--- src/rtl/mbi5153_pkg.sv ---
// Shared definitions for the MBI5153 command path.
// Contents: requester indices, command arbiter state encodings, and the
// default watchdog limit.
package mbi5153_pkg;

  localparam int N_REQ_DEF = 4;

  localparam logic [1:0] REQ_VSYNC = 2'd0;
  localparam logic [1:0] REQ_PREA  = 2'd1;
  localparam logic [1:0] REQ_RCFG  = 2'd2;
  localparam logic [1:0] REQ_DATA  = 2'd3;

  localparam logic [1:0] ST_IDLE   = 2'd0;
  localparam logic [1:0] ST_WAIT   = 2'd1;
  localparam logic [1:0] ST_LOCK   = 2'd2;
  localparam logic [1:0] ST_WAIT_L = 2'd3;

  localparam int WDOG_CYCLES_DEF = 4096;

endpackage

--- src/rtl/mbi5153_prio_enc.sv ---
// Fixed-priority encoder, lowest index wins.
// Ports:
//   req    - request vector
//   onehot - one-hot of the winning bit (0 when no request)
//   idx    - index of the winning bit (0 when no request)
//   valid  - at least one request bit set
module mbi5153_prio_enc #(
  parameter int N = 4,
  parameter int W = (N > 1) ? $clog2(N) : 1
) (
  input  logic [N-1:0] req,
  output logic [N-1:0] onehot,
  output logic [W-1:0] idx,
  output logic         valid
);

  // Scan from the top down so the lowest set index is written last.
  always_comb begin
    onehot = '0;
    idx    = '0;
    valid  = 1'b0;
    for (int i = N - 1; i >= 0; i--) begin
      if (req[i]) begin
        onehot    = '0;
        onehot[i] = 1'b1;
        idx       = W'(i);
        valid     = 1'b1;
      end
    end
  end

endmodule

--- src/rtl/mbi5153_cmd_arb.sv ---
// Command arbiter sharing the MBI5153 LE-pulse transmitter among four
// requesters (VSYNC, PREA, RCFG, DATA). Latches request strobes, grants by
// fixed priority and keeps PREA immediately followed by RCFG.
// Optional feature macro: MBI5153_CMD_ARB_WDOG_EN (watchdog abort).
// Ports:
//   CLK, RESET       - clock, synchronous active-high reset
//   REQ              - one-cycle request strobes, bit i = requester i
//   REQ_READY        - bit i high: a strobe on REQ[i] will be accepted
//   REQ_DONE         - one-cycle strobe: command of requester i finished
//   TX_READY         - transmitter idle
//   TX_START, TX_ID  - start strobe and granted requester index
//   TX_DONE          - transmitter finished the command
//   LOCKED           - PREA->RCFG lock active
//   OVERRUN          - a strobe was dropped because REQ_READY was low
//   ABORT            - watchdog abort strobe
//
// state   | meaning
// IDLE    | pick highest-priority pending request when TX_READY
// WAIT    | command in flight, wait for TX_DONE
// LOCK    | PREA finished, only RCFG may be granted
// WAIT_L  | RCFG in flight under the lock
module mbi5153_cmd_arb
  import mbi5153_pkg::*;
#(
  parameter int N_REQ       = N_REQ_DEF,
  parameter int WDOG_CYCLES = WDOG_CYCLES_DEF
) (
  input  logic             CLK,
  input  logic             RESET,
  input  logic [N_REQ-1:0] REQ,
  output logic [N_REQ-1:0] REQ_READY,
  output logic [N_REQ-1:0] REQ_DONE,
  input  logic             TX_READY,
  output logic             TX_START,
  output logic [1:0]       TX_ID,
  input  logic             TX_DONE,
  output logic             LOCKED,
  output logic             OVERRUN,
  output logic             ABORT
);

  localparam logic [N_REQ-1:0] RCFG_MASK = N_REQ'(1) << REQ_RCFG;

  logic [1:0]       state, state_nxt;
  logic [N_REQ-1:0] pending, grant_oh, eligible, enc_oh, done_mask;
  logic [1:0]       enc_idx;
  logic             enc_valid;
  logic             busy, start_fire, done_fire, wdog_hit;

  assign busy      = (state == ST_WAIT) || (state == ST_WAIT_L);
  assign LOCKED    = (state == ST_LOCK) || (state == ST_WAIT_L);
  assign REQ_READY = ~pending & ~(busy ? grant_oh : '0);
  assign eligible  = (state == ST_LOCK) ? (pending & RCFG_MASK) : pending;
  assign done_mask = done_fire ? grant_oh : '0;

  mbi5153_prio_enc #(.N(N_REQ), .W(2)) u_prio_enc (
    .req    (eligible),
    .onehot (enc_oh),
    .idx    (enc_idx),
    .valid  (enc_valid)
  );

  // A real TX_DONE wins over a watchdog hit in the same cycle, and a grant
  // out of LOCK wins over a lock timeout.
  always_comb begin
    state_nxt  = state;
    start_fire = 1'b0;
    done_fire  = 1'b0;
    case (state)
      ST_IDLE: begin
        if (enc_valid && TX_READY) begin
          start_fire = 1'b1;
          state_nxt  = ST_WAIT;
        end
      end
      ST_WAIT: begin
        if (TX_DONE) begin
          done_fire = 1'b1;
          state_nxt = (TX_ID == REQ_PREA) ? ST_LOCK : ST_IDLE;
        end else if (wdog_hit) begin
          done_fire = 1'b1;
          state_nxt = ST_IDLE;
        end
      end
      ST_LOCK: begin
        if (enc_valid && TX_READY) begin
          start_fire = 1'b1;
          state_nxt  = ST_WAIT_L;
        end else if (wdog_hit) begin
          state_nxt = ST_IDLE;
        end
      end
      ST_WAIT_L: begin
        if (TX_DONE || wdog_hit) begin
          done_fire = 1'b1;
          state_nxt = ST_IDLE;
        end
      end
      default: state_nxt = ST_IDLE;
    endcase
  end

  always_ff @(posedge CLK) begin
    if (RESET) begin
      state    <= ST_IDLE;
      pending  <= '0;
      grant_oh <= '0;
      TX_ID    <= '0;
      TX_START <= 1'b0;
      REQ_DONE <= '0;
      OVERRUN  <= 1'b0;
    end else begin
      state    <= state_nxt;
      TX_START <= start_fire;
      if (start_fire) begin
        grant_oh <= enc_oh;
        TX_ID    <= enc_idx;
      end
      REQ_DONE <= done_mask;
      pending  <= (pending | (REQ & REQ_READY)) & ~done_mask;
      OVERRUN  <= |(REQ & ~REQ_READY);
    end
  end

`ifdef MBI5153_CMD_ARB_WDOG_EN
  localparam int WDOG_W = $clog2(WDOG_CYCLES + 1);

  logic [WDOG_W-1:0] wdog_cnt;
  logic              abort_q;

  assign wdog_hit = (state != ST_IDLE) && (wdog_cnt == WDOG_W'(WDOG_CYCLES - 1));

  always_ff @(posedge CLK) begin
    if (RESET) begin
      wdog_cnt <= '0;
      abort_q  <= 1'b0;
    end else begin
      if (state_nxt != state)
        wdog_cnt <= '0;
      else if (state != ST_IDLE)
        wdog_cnt <= wdog_cnt + WDOG_W'(1);
      abort_q <= wdog_hit && !(busy && TX_DONE) && !start_fire;
    end
  end

  assign ABORT = abort_q;
`else
  assign wdog_hit = 1'b0;
  // Watchdog compiled out: the constant compare is always false.
  assign ABORT    = (WDOG_CYCLES < 0);
`endif

endmodule

--- config.mk ---
export PLATFORM = ihp-sg13g2
export DESIGN_NAME = mbi5153_cmd_arb
export DESIGN_NICKNAME = d
export VERILOG_FILES = /design/src/rtl/mbi5153_pkg.sv /design/src/rtl/mbi5153_prio_enc.sv /design/src/rtl/mbi5153_cmd_arb.sv
export SDC_FILE = /design/constraint.sdc
export NUM_CORES = 1
export LEC_CHECK = 0
export ABC_AREA = 1
export BUFFER_PORTS_ARGS = -buffer_cell sg13g2_buf_4
export CAP_MARGIN = 20
export CORE_MARGIN = 20
export CORE_UTILIZATION = 24
export DETAILED_ROUTE_END_ITERATION = 6
export PLACE_DENSITY_LB_ADDON = 0.12
export SETUP_SLACK_MARGIN = 0.4
export SYNTH_ARGS = -nofsm -noshare
export SYNTH_HDL_FRONTEND = slang
export SYNTH_SLANG_ARGS = --single-unit
--- constraint.sdc ---
create_clock -name CLK -period 1.4 [get_ports CLK]
set_clock_uncertainty 0.05 [all_clocks]
set_input_delay 0.28 -clock CLK [delete_from_list [all_inputs] [get_ports CLK]]
set_output_delay 0.28 -clock CLK [all_outputs]
set_load 0.03 [all_outputs]
* Word level (Yosys, flattened, before mapping) *
Cells that the tools add are included.

word-level totals
  flip-flop bits (word level) = 18
  input bits = 8
  output and inout port bits = 14
  logic and storage cells = 57

operators by class
  eq/ne operators = 8
  mux-type cells = 25
  bitwise logic cells = 9
  reduce and logical (&&, ||, !) cells = 8

operator list
  kind                  count
  $mux W4               7
  $mux W2               9
  $and A4 B4 Y4         4
  $not A4 Y4            4
  $mux W1               8
  $pmux W2 S4           1
  $ne A2 B2 Y1 const B  3
  $eq A2 B1 Y1 const B  2
  $eq A2 B2 Y1 const B  2
  $or A4 B4 Y4          1
  $reduce_and A4 Y1     1
  $reduce_or A2 Y1      2
  $reduce_or A4 Y1      1
  $logic_not A2 Y1      1
  $logic_or A1 B1 Y1    2
  $ne A2 B1 Y1 const B  1
  $logic_and A1 B1 Y1   1

* Depth between registers and ports, before layout *
Gate-level depths: netlist of the first run.

  depth after elaboration = 9
  gate-level depth with buffers = 10
  depth with buffers taken out = 8

* By module *
A second synthesis of the first run with hierarchy kept.

second synthesis, totals
  cell total of the unflattened synthesis = 117
  area total of the unflattened synthesis = 1652.9 um2

by module, submodules not included
  module            instances  cells an instance  area an instance (um2)  sequential area each (um2)
  mbi5153_cmd_arb   1          103                1551.3                  881.8
  mbi5153_prio_enc  1          14                 101.6                   0.0

* Worst setup path after synthesis of the first run *
OpenSTA, ideal clock, no wires.

  kind = register to register
  start point = register state[1]
  end point = register state[1]
  library setup time = 0.119 ns
  data arrival time = 0.793 ns
  required time = 1.231 ns
  slack = 0.438 ns
  stages on the path, launching flop included = 9
  buffers on the path = 1
  period minus slack after synthesis = 0.962 ns
  cell sequence = dfrbpq_1 nand2_2 a21oi_1 nand2_2 nand2_2 buf_8 nand2_2 nand2_2 nor2b_2

between the ends
  longest elaborated chain between the ends = 9
  elaborated cells between the ends (all ways) = 16
  classes of those cells = eq/ne: 7; mux: 6; reduce/logical: 3

ends and longest elaborated chain
  what                                                                  RTL line                                      RTL
  start, declared                                                       mbi5153_cmd_arb.sv:44                         logic [1:0] state, state_nxt;
  start signal, assigned                                                mbi5153_cmd_arb.sv:113                        state <= state_nxt;
  $eq A2 B2 Y1                                                          mbi5153_cmd_arb.sv:53, mbi5153_cmd_arb.sv:69
  $mux W4                                                               mbi5153_cmd_arb.sv:53                         assign eligible = (state == ST_LOCK) ? (pending & RCFG_MASK) : pending;
  $mux W1 (4 in series)                                                 mbi5153_prio_enc.sv:23                        if (req[i]) begin
  $logic_and A1 B1 Y1                                                   mbi5153_cmd_arb.sv:71, mbi5153_cmd_arb.sv:86
  $ne A2 B2 Y1 (no source line) / $ne A2 B1 Y1 (equally long branches)  n/a
  $reduce_and A4 Y1 (no source line)                                    n/a

Several ways; a longest one is shown, not always the timed one.
A chain may end at the register's enable or synchronous reset.

* Final worst setup path of the first run *
  start point = register state[0]
  end point = register TX_ID[0]

between the ends
  longest elaborated chain between the ends = 9
  elaborated cells between the ends (all ways) = 15
  classes of those cells = eq/ne: 1; mux: 11; reduce/logical: 3

ends and longest elaborated chain
  what                   RTL line                                      RTL
  $eq A2 B2 Y1           mbi5153_cmd_arb.sv:53, mbi5153_cmd_arb.sv:69
  $mux W4                mbi5153_cmd_arb.sv:53
  $mux W1 (4 in series)  mbi5153_prio_enc.sv:23
  $logic_and A1 B1 Y1    mbi5153_cmd_arb.sv:71, mbi5153_cmd_arb.sv:86
  $mux W1                mbi5153_cmd_arb.sv:71, mbi5153_cmd_arb.sv:86
  $mux W1                n/a
  end signal, assigned   mbi5153_cmd_arb.sv:117                        TX_ID <= enc_idx;
  end, declared          mbi5153_cmd_arb.sv:35                         output logic [1:0] TX_ID,

Several ways; a longest one is shown, not always the timed one.

==> flow_summary.yaml, run 1 <==
outcome:
  status: "complete, no violations"
floorplan:
  coreArea_sq_um: 6592
  core.rowCount: 21
  ioPinCount: 22
  initial_core_util: 0.2541
  fp.dieW_um: 123.5
  well_tap_count: 0
  die_area_sq_um: 15260
  die_h_um: 123.5
sta:
  setup_tns_ns: 0
  tightest_slew_ns: 0.1650
  slew_viol_final: 0
  period_share: 0.7454
  grt_setup_unrepaired: "yes"
  final_hold_viol_count: 0
  drv_fanout: 0
  slew_headroom: 0.9342
  period_needed_ns: 1.044
  finalSetupViolations: 0
  fmax_mhz: 958.3
synth:
  syn-cell-area_sq_um: 1675
  synth_cell_types: 19
  yosysSeqAreaShare: 0.5265
  synth_cells: 109
  synth_seq_cells: 18
  ys.warnings.count: 1
  avgSynthCellArea_sq_um: 15.36
  synthFlopType: "dfrbpq_1"
worst_setup_path:
  crit_path_end_kind: "register"
  cp.required_ns: 1.41
  cp_slowest_cell: "dfrbpq_2"
  cp.arrival_ns: 1.05
  max_stage_delay_ns: 0.22
  reg2reg_to: "TX_ID[0]"
  rrSetupSlack_ns: 0.36
  path_max_fanout: 4
  path_cells: "buf_8 > inv_8 > nand2_2 > buf_1 > inv_1 > nor3_1 > nand2_1 > nand2_1 > nand2_2 > a21oi_1"
  critical_path_class: "register to register"
  r2r_start: "state[0]"
  startpoint_type: "register"
  r2r_cells: 10
global_routing:
  antenna_found_initial: 0
  grt_pass1_vias: 830
  grt_overflow: 0
  grt_pass1_wl_mm: 5.083
  grt_max_degree: 9
  track_usage: 0.03081
worst_hold_path:
  hold_depth: 2
  hp-class: "input pin to register"
  holdPathEnd: "REQ_DONE[0]"
  min_from: "RESET"
clock_network:
  path_clk_slew_ns: 0.04
  cts-root-buf: "buf_4"
  clk_path_buf_depth: 2
  cts_buffers: 5
  cts_htree_levels: 2
  cts_sinks: 18
  clock_latency_ns: 0.18
  holdBufCountCts: 0
  cts_tree: "built"
cells_and_area:
  regArea_sq_um: 883.6
  drive_above_1_share: 0.3118
  fin_area_sq_um: 2382
  area_growth_syn_to_layout_pct: 42.25
  final_cell_count_no_fill: 170
  fin_util: 0.3614
  antennaDiodeCount: 0
  final_common_cell: "buf_4"
  fin_nets: 178
  fillers: 436
  multi_input_area_sq_um: 655.0
  final_cell_mix: "22 x buf_4, 18 x tiehi, 17 x dfrbpq_1, 17 x buf_1"
detailed_routing:
  drtIter0Drc: 30
  metal2_length_mm: 1.864
  wl_mm: 3.156
  wl_metal4_um: 19
  first_pass_iters: 4
  vias: 792
  via_per_inst: 4.659
  wire_per_inst_um: 18.56
  final_antenna_net_count: 0
  drc: 0
  wl_metal3_mm: 1.272
place:
  dp.cells: 146
  numPortBuffers: 20
  gp_congestion: 0.5104
  hpwl_mm: 2.439
  post_dp_cell_area_sq_um: 2034
job:
  maxCapViolCount: 0
power_and_ir_drop:
  irDropWorstVdd_mv: 5.372
  power_density_nw_per_um2: 511.1
  leakage_uw: 0.2762
==> through the flow <==
step | hold slack (ns) | worst slack (ns) | total power, uW
6_report | 0.2000 | 0.3565 | 1218
5_1_grt | 0.1952 | 0.2596 | 1266
4_1_cts | 0.1951 | 0.3475 | 1215
3_5_place_dp | 0.2477 | 0.2927 | 914.8
3_3_place_gp | 0.2584 | 0.3143 | 915.5
2_1_floorplan | 0.2276 | 0.4379 | 869.9
==> worst max path at each step <==
stage                   from           end  slack, ns  depth (start not counted)
floorplan           state[1]      state[1]       0.44                          8
global placement    state[0]  REQ_READY[0]       0.31                          5
detailed placement  state[0]  REQ_READY[0]       0.29                          5
CTS                 state[0]  REQ_READY[0]       0.35                          5
global route        state[0]   grant_oh[1]       0.26                         10
finish              state[0]      TX_ID[0]       0.36                         10
==> layer usage <==
| metal | vias to the layer above | global-route usage | share of wire |
|---|---|---|---|
| Metal5 | - | 0 | 0 |
| Metal1 | 463 | - | - |
| Metal2 | 325 | 0.08170 | 0.59 |
| Metal3 | 4 | 0.04598 | 0.40 |
| Metal4 | 0 | 0 | 0.0060 |
==> logic make-up (layout without fill, tap and decap cells) <==
group,Yosys count,count (layout),synth area share
simple gates,52,52,0.2579
compound gates,19,19,0.1029
flops,18,18,0.5265
buf+inv,18,62,0.1040
other cells,2,19,0.008667
==> registers in the layout, indices dropped and copies added, names as in the netlist <==
register  cells
TX_START      1
pending       4
state         2
TX_ID         2
grant_oh      4
REQ_DONE      4
OVERRUN       1
==> synth_stat cells (2+ instances only) <==
cell	n	share of area
nor2_1	12	0.052
buf_1	3	0.013
nand3_1	2	0.011
o21ai_1	5	0.027
inv_1	12	0.039
nand2b_1	2	0.011
nand2_2	5	0.033
dfrbpq_1	18	0.53
a21oi_1	14	0.076
nor3_1	11	0.060
nand2_1	17	0.074
==> worst max-delay path, delay by kind of cell (launching register included) <==
family	cells	cell delay, ns
compound gates	1	0.06
buf+inv	4	0.23
flops	1	0.22
simple gates	5	0.35
==> where the power goes <==
| part | internal [uW] | switching, uW |
|---|---|---|
| registers | 733 | 18.5 |
| logic | 102 | 107 |
| clock network | 135 | 121 |
| total | 970 | 247 |
==> area by class of cell <==
type / instances / share of cell area
Clock buffer: 5 / 0.03046
Clock inverter: 2 / 0.004570
Inverter: 13 / 0.03884
Multi-Input combinational cell: 71 / 0.2749
Sequential cell: 18 / 0.3709
Tie cell: 19 / 0.05788
Timing Repair Buffer: 42 / 0.2224
==> what timing repair did <==
| item | 4_1_cts | 5_1_grt |
|---|---|---|
| setup buffers | 11 | 6 |
| resized for setup | 21 | 5 |
| setup endpoints to repair | 11 | 13 |
| pin swaps | 3 | 1 |
No activity file was read; power rests on OpenSTA's default activity.
==> inputs of run 2 (changes only) <==
--- a/config.mk
+++ b/config.mk
@@ -5,7 +5,7 @@
 export SDC_FILE = /design/constraint.sdc
 export NUM_CORES = 1
 export LEC_CHECK = 0
-export ABC_AREA = 1
+export ABC_AREA = 0
 export BUFFER_PORTS_ARGS = -buffer_cell sg13g2_buf_4
 export CAP_MARGIN = 20
 export CORE_MARGIN = 20
==> constraint.sdc (replaced) <==
create_clock -name CLK -period 0.95 [get_ports CLK]
set_clock_uncertainty 0.05 [all_clocks]
set_input_delay 0.19 -clock CLK [delete_from_list [all_inputs] [get_ports CLK]]
set_output_delay 0.19 -clock CLK [all_outputs]
set_load 0.03 [all_outputs]
==> run 2 against run 1 <==
  * Final area increased by 9.8%
  * Register-to-register slack got worse by 0.34 ns
  * Highest routed layer unchanged
  * Critical endpoint is now grant_oh[3]
  * Critical path depth decreased by 4
==> flow_summary.yaml, run 2 <==
cells_and_area:
  top_regs: "REQ_DONE (4), grant_oh (4), pending (4)"
  fillers: 428
  regArea_sq_um: 898.1
  area_growth_syn_to_layout_pct: 59.87
  antennaDiodeCount: 0
  fin_nets: 171
  multi_input_area_sq_um: 742.1
  drive_above_1_share: 0.4024
  final_cell_mix: "18 x tiehi, 18 x buf_8, 17 x buf_1"
worst_setup_path:
  critical_path_class: "register to register"
  startpoint: "state[0]"
  cp.required_ns: 0.98
  reg2reg_to: "grant_oh[3]"
  r2r_cells: 6
  r2r_start: "state[0]"
  rrSetupSlack_ns: 0.02
  startpoint_type: "register"
  path_max_fanout: 4
  crit_path_end_kind: "register"
  cp.arrival_ns: 0.96
floorplan:
  well_tap_count: 0
  initial_core_util: 0.2512
  coreArea_sq_um: 6516
  die_h_um: 122.6
  fp.dieW_um: 122.6
  core.rowCount: 21
  die_area_sq_um: 15020
  ioPinCount: 22
synth:
  yosysMostFrequentCell: "dfrbpq_1"
  ys.warnings.count: 1
  yosysSeqAreaShare: 0.5388
  syn-cell-area_sq_um: 1637
  netlist.area_leader.share: 0.5388
  synth_cells: 97
  synthFlopType: "dfrbpq_1"
  synth_cell_types: 22
  synth_common_cells: "18 x dfrbpq_1, 12 x a21oi_1, 12 x nand2b_1, 9 x nor2_1, 8 x o21ai_1"
  yosys.area.top_type: "dfrbpq_1"
  avgSynthCellArea_sq_um: 16.87
  synth_seq_cells: 18
  synth.area.top_cells: "dfrbpq_1 54%, a21oi_1 6.7%, nand2b_1 6.7%"
power_and_ir_drop:
  irDropWorstVdd_mv: 5.570
  p_total_uw: 1838
  leakage_uw: 0.2624
  power_density_nw_per_um2: 702.7
sta:
  drv_fanout: 0
  finalSetupViolations: 0
  slew_headroom: 0.9362
  period_needed_ns: 0.9343
  tightest_slew_ns: 0.1600
  hold_slack_ns: 0.09294
  grt_setup_unrepaired: "yes"
  fmax_mhz: 1070
  slew_viol_final: 0
  period_share: 0.9834
  final_hold_viol_count: 0
clock_network:
  cts_tree: "built"
  path_clk_slew_ns: 0.04
  cts-root-buf: "buf_4"
  cts_htree_levels: 2
  holdBufCountCts: 0
  clock_latency_ns: 0.19
  cts_buffers: 5
  clk_path_buf_depth: 2
  cts_sinks: 18
global_routing:
  grt_max_degree: 9
  grt_pass1_wl_mm: 5.832
  grt_overflow: 0
  antenna_found_initial: 0
  grt_pass1_vias: 894
  track_usage: 0.03478
worst_hold_path:
  holdPathEnd: "state[1]"
  min_from: "RESET"
  hp-class: "input pin to register"
  hold_depth: 2
place:
  hpwl_mm: 2.689
  gp_congestion: 0.5018
  numPortBuffers: 20
job:
  maxCapViolCount: 0
detailed_routing:
  drtIter0Drc: 32
  metal2_length_mm: 1.951
  wl_mm: 3.640
  wire_per_inst_um: 22.20
  final_antenna_net_count: 0
  first_pass_iters: 3
  wl_metal4_um: 36
  drc: 0
  via_per_inst: 5.024
  wl_metal3_mm: 1.653
  vias: 824
outcome:
  status: "complete, no violations"
[run 2: cell types whose count changed after synthesis, sizes merged, moves of 3 or more]
cell	before	now
a21o	0	5
inv	13	3
nand2	22	6
nand2b	2	13
nor2	12	9
nor3	11	5
nor4	0	3
o21ai	5	8
[run 2: cell type report]
cell class / count / share of cell area
repair buffers: 46 / 0.2788
inverters: 3 / 0.006935
tie cells: 19 / 0.05270
multi-input cells: 70 / 0.2836
clock buffers: 6 / 0.03051
clock inverters: 2 / 0.004161
flip-flops and latches: 18 / 0.3433
[run 2: repair_timing]
item                                    CTS  global route
setup buffers                            12             6
endpoints found under the setup margin   31            31
pin swaps                                 6             9
gates resized for setup                  25            15
[run 2: cells by family (layout without fill, tap and decap cells)]
group	after synthesis	count (layout)	synth area share
flops	18	18	0.5388
other cells	2	19	0.008869
simple gates	44	44	0.2517
compound gates	26	26	0.1585
buf+inv	7	57	0.04213
[run 2: worst max-delay path by stage]
stage	end	slack, ns	depth (start not counted)
floorplan	OVERRUN	0.08	5
global placement	TX_ID[0]	0.06	5
detailed placement	TX_ID[0]	0.05	5
CTS	REQ_READY[0]	0.02	3
global route	grant_oh[3]	-0.02	6
finish	grant_oh[3]	0.02	6
[run 2: per-layer routing]
metal / up-vias / global-route usage / share of wire
Metal1: 459 / - / -
Metal2: 360 / 0.08344 / 0.54
Metal3: 5 / 0.05859 / 0.45
Metal4: 0 / 0 / 0.0099
Metal5: - / 0 / 0
[run 2: per-stage QoR]
step                      setup WS (ns)  cell area (sq um)   TNS, ns  instances    util
after global routing           -0.02165               2616  -0.08316        164  0.4016
after global placement          0.06308               2108         0        138  0.3236
after CTS                       0.01670               2493         0        158  0.3826
final                           0.01575               2616         0        164  0.4016
after floorplan                 0.08160               1833         0        114       -
after detailed placement        0.05068               2108         0        138  0.3236
[run 2: worst max-delay path: stages, from the launching register on]
cell and delay, ns:
dfrbpq_2 0.20, buf_8 0.08, nand2b_2 0.13, nor3_2 0.12, buf_1 0.10, nor2_2 0.04
a21o_1 0.10
[run 2: report_power, final]
part           internal [uW]  switching (uW)
combinational            179             148
sequential              1080            30.2
clock                    212             189
total                   1470             367
==> inputs of run 3 (changes only) <==
--- a/config.mk
+++ b/config.mk
@@ -5,7 +5,7 @@
 export SDC_FILE = /design/constraint.sdc
 export NUM_CORES = 1
 export LEC_CHECK = 0
-export ABC_AREA = 0
+export ABC_AREA = 1
 export BUFFER_PORTS_ARGS = -buffer_cell sg13g2_buf_4
 export CAP_MARGIN = 20
 export CORE_MARGIN = 20
==> run 3 against run 2 <==
  * The run now ends with negative setup slack unresolved
  * Highest routed layer unchanged
  * Maximum frequency is 7.9% lower
  * Sequential power barely moved
  * Critical endpoint is now REQ_READY[0]
  * Hold slack better by 0.0072 ns
  * Die area up 1.6%
  * Power is 3.0% higher
  * First-iteration DRC count down 56%
  * Non-clock buffer count increased by 3
  * Global-route usage fell by 0.17 points
==> flow_summary.yaml, run 3 (synthesis results as in run 1) <==
sta:
  fmax_mhz: 986.0
  slew_headroom: 0.9175
  setup_slack_ns: -0.06420
  period_share: 1.068
  slew_viol_final: 0
  drv_fanout: 0
  grt_setup_unrepaired: "yes"
  finalSetupViolations: 13
  tightest_slew_ns: 0.2069
  final_hold_viol_count: 0
  period_needed_ns: 1.014
  setup_tns_ns: -0.4586
place:
  gp_congestion: 0.4999
  pre_cts_ws_ns: -0.008376
  dp.cells: 158
  hpwl_mm: 2.628
  post_dp_cell_area_sq_um: 2146
  numPortBuffers: 20
detailed_routing:
  drc: 0
  drtIter0Drc: 14
  final_antenna_net_count: 0
  wl_metal4_um: 29
  via_per_inst: 4.831
  wl_metal3_mm: 1.534
  wl_mm: 3.555
  wire_per_inst_um: 19.97
  first_pass_iters: 4
  metal2_length_mm: 1.991
  vias: 860
worst_setup_path:
  rrSetupSlack_ns: -0.06
  reg2reg_to: "TX_START"
  startpoint_type: "register"
  cp.arrival_ns: 0.77
  max_stage_delay_ns: 0.24
  r2r_cells: 8
  critical_path_class: "register to output port"
  path_max_fanout: 6
  crit_path_end_kind: "output port"
  r2r_start: "state[0]"
  cp_common_cell: "buf_8"
  path_cells: "buf_8 > nand2_2 > inv_2 > nor2_2 > buf_8"
  cp.required_ns: 0.71
  cp_slowest_cell: "dfrbpq_2"
cells_and_area:
  regArea_sq_um: 890.9
  top_regs: "REQ_DONE (4), grant_oh (4), pending (4)"
  multi_input_area_sq_um: 785.6
  final_cell_count_no_fill: 178
  final_cell_mix: "21 x buf_1, 18 x tiehi, 15 x buf_8"
  fin_util: 0.4049
  fin_nets: 185
  fillers: 441
  drive_above_1_share: 0.4775
  final_common_cell: "buf_1"
  antennaDiodeCount: 0
  area_growth_syn_to_layout_pct: 59.37
  fin_area_sq_um: 2669
outcome:
  violations: "negative setup slack"
  status: "finished, violations left"
global_routing:
  grt_overflow: 0
  track_usage: 0.03312
  grt_max_degree: 9
  grt_pass1_vias: 892
  antenna_found_initial: 0
  grt_pass1_wl_mm: 5.443
power_and_ir_drop:
  leakage_uw: 0.2589
  power_density_nw_per_um2: 709.5
  irDropWorstVdd_mv: 3.774
worst_hold_path:
  holdPathEnd: "TX_ID[1]"
  hold_depth: 2
  min_from: "RESET"
  hp-class: "input pin to register"
clock_network:
  cts-root-buf: "buf_4"
  cts_htree_levels: 2
  path_clk_slew_ns: 0.05
  cts_sinks: 18
  clk_path_buf_depth: 2
  cts_buffers: 5
  cts_tree: "built"
  clock_latency_ns: 0.20
floorplan:
  well_tap_count: 0
  die_h_um: 123.5
  die_area_sq_um: 15260
  coreArea_sq_um: 6592
  ioPinCount: 22
  initial_core_util: 0.2541
  fp.dieW_um: 123.5
  core.rowCount: 21
job:
  maxCapViolCount: 0
## run 3: changes by cell type in the layout (fill, tap and decap cells not counted), sizes merged, moves of 5 or more
cell,change
nand2b,-11
nor3,+6
nand2,+16
inv,+10
a21o,-5
## run 3: area by class of cell
class                           count  share of cell area
Clock inverter                      2            0.004079
Tie cell                           19             0.05167
Clock buffer                        6             0.02991
Timing Repair Buffer               49              0.2529
Sequential cell                    18              0.3338
Inverter                           13             0.03331
Multi-Input combinational cell     71              0.2944
## run 3: through the flow
step | power, uW | hold slack (ns)
floorplan | 1299 | 0.2223
global placement | 1375 | 0.2411
detailed placement | 1377 | 0.2420
CTS | 1858 | 0.09196
global route | 1977 | 0.09365
finish | 1894 | 0.1001
## run 3: how the worst max path moves through the flow
stage / start / end / slack [ns] / cells past startpoint
final: state[0] / REQ_READY[0] / -0.06 / 5
after global routing: state[0] / state[1] / -0.12 / 9
after CTS: state[0] / REQ_READY[2] / -0.05 / 5
after detailed placement: state[0] / grant_oh[1] / -0.008 / 8
after global placement: state[0] / TX_ID[0] / -0.02 / 6
after floorplan: state[0] / state[1] / 0.02 / 10
## run 3: per-layer routing
layer | track usage | part of all wire
Metal2 | 0.08262 | 0.56
Metal3 | 0.05333 | 0.43
Metal4 | 0 | 0.0082
Metal5 | 0 | 0
## run 3: repair_timing
item	4_1_cts	5_1_grt
pin swaps	5	10
gates resized for setup	34	27
setup buffers	6	6
hold buffers	0	0
cloned	0	0
setup endpoints to repair	31	31
## run 3: worst max-delay path, delay by kind of cell, from the launching register on
| family | cells | cell delay [ns] |
|---|---|---|
| DFF | 1 | 0.24 |
| buffers and inverters | 3 | 0.23 |
| and+or+nand+nor | 2 | 0.11 |
## run 3: where the power goes
group / total [uW] / internal, uW / switching (uW)
clock: 418 / 212 / 206
sequential: 1110 / 1080 / 27.4
combinational: 366 / 185 / 181
total: 1890 / 1480 / 415
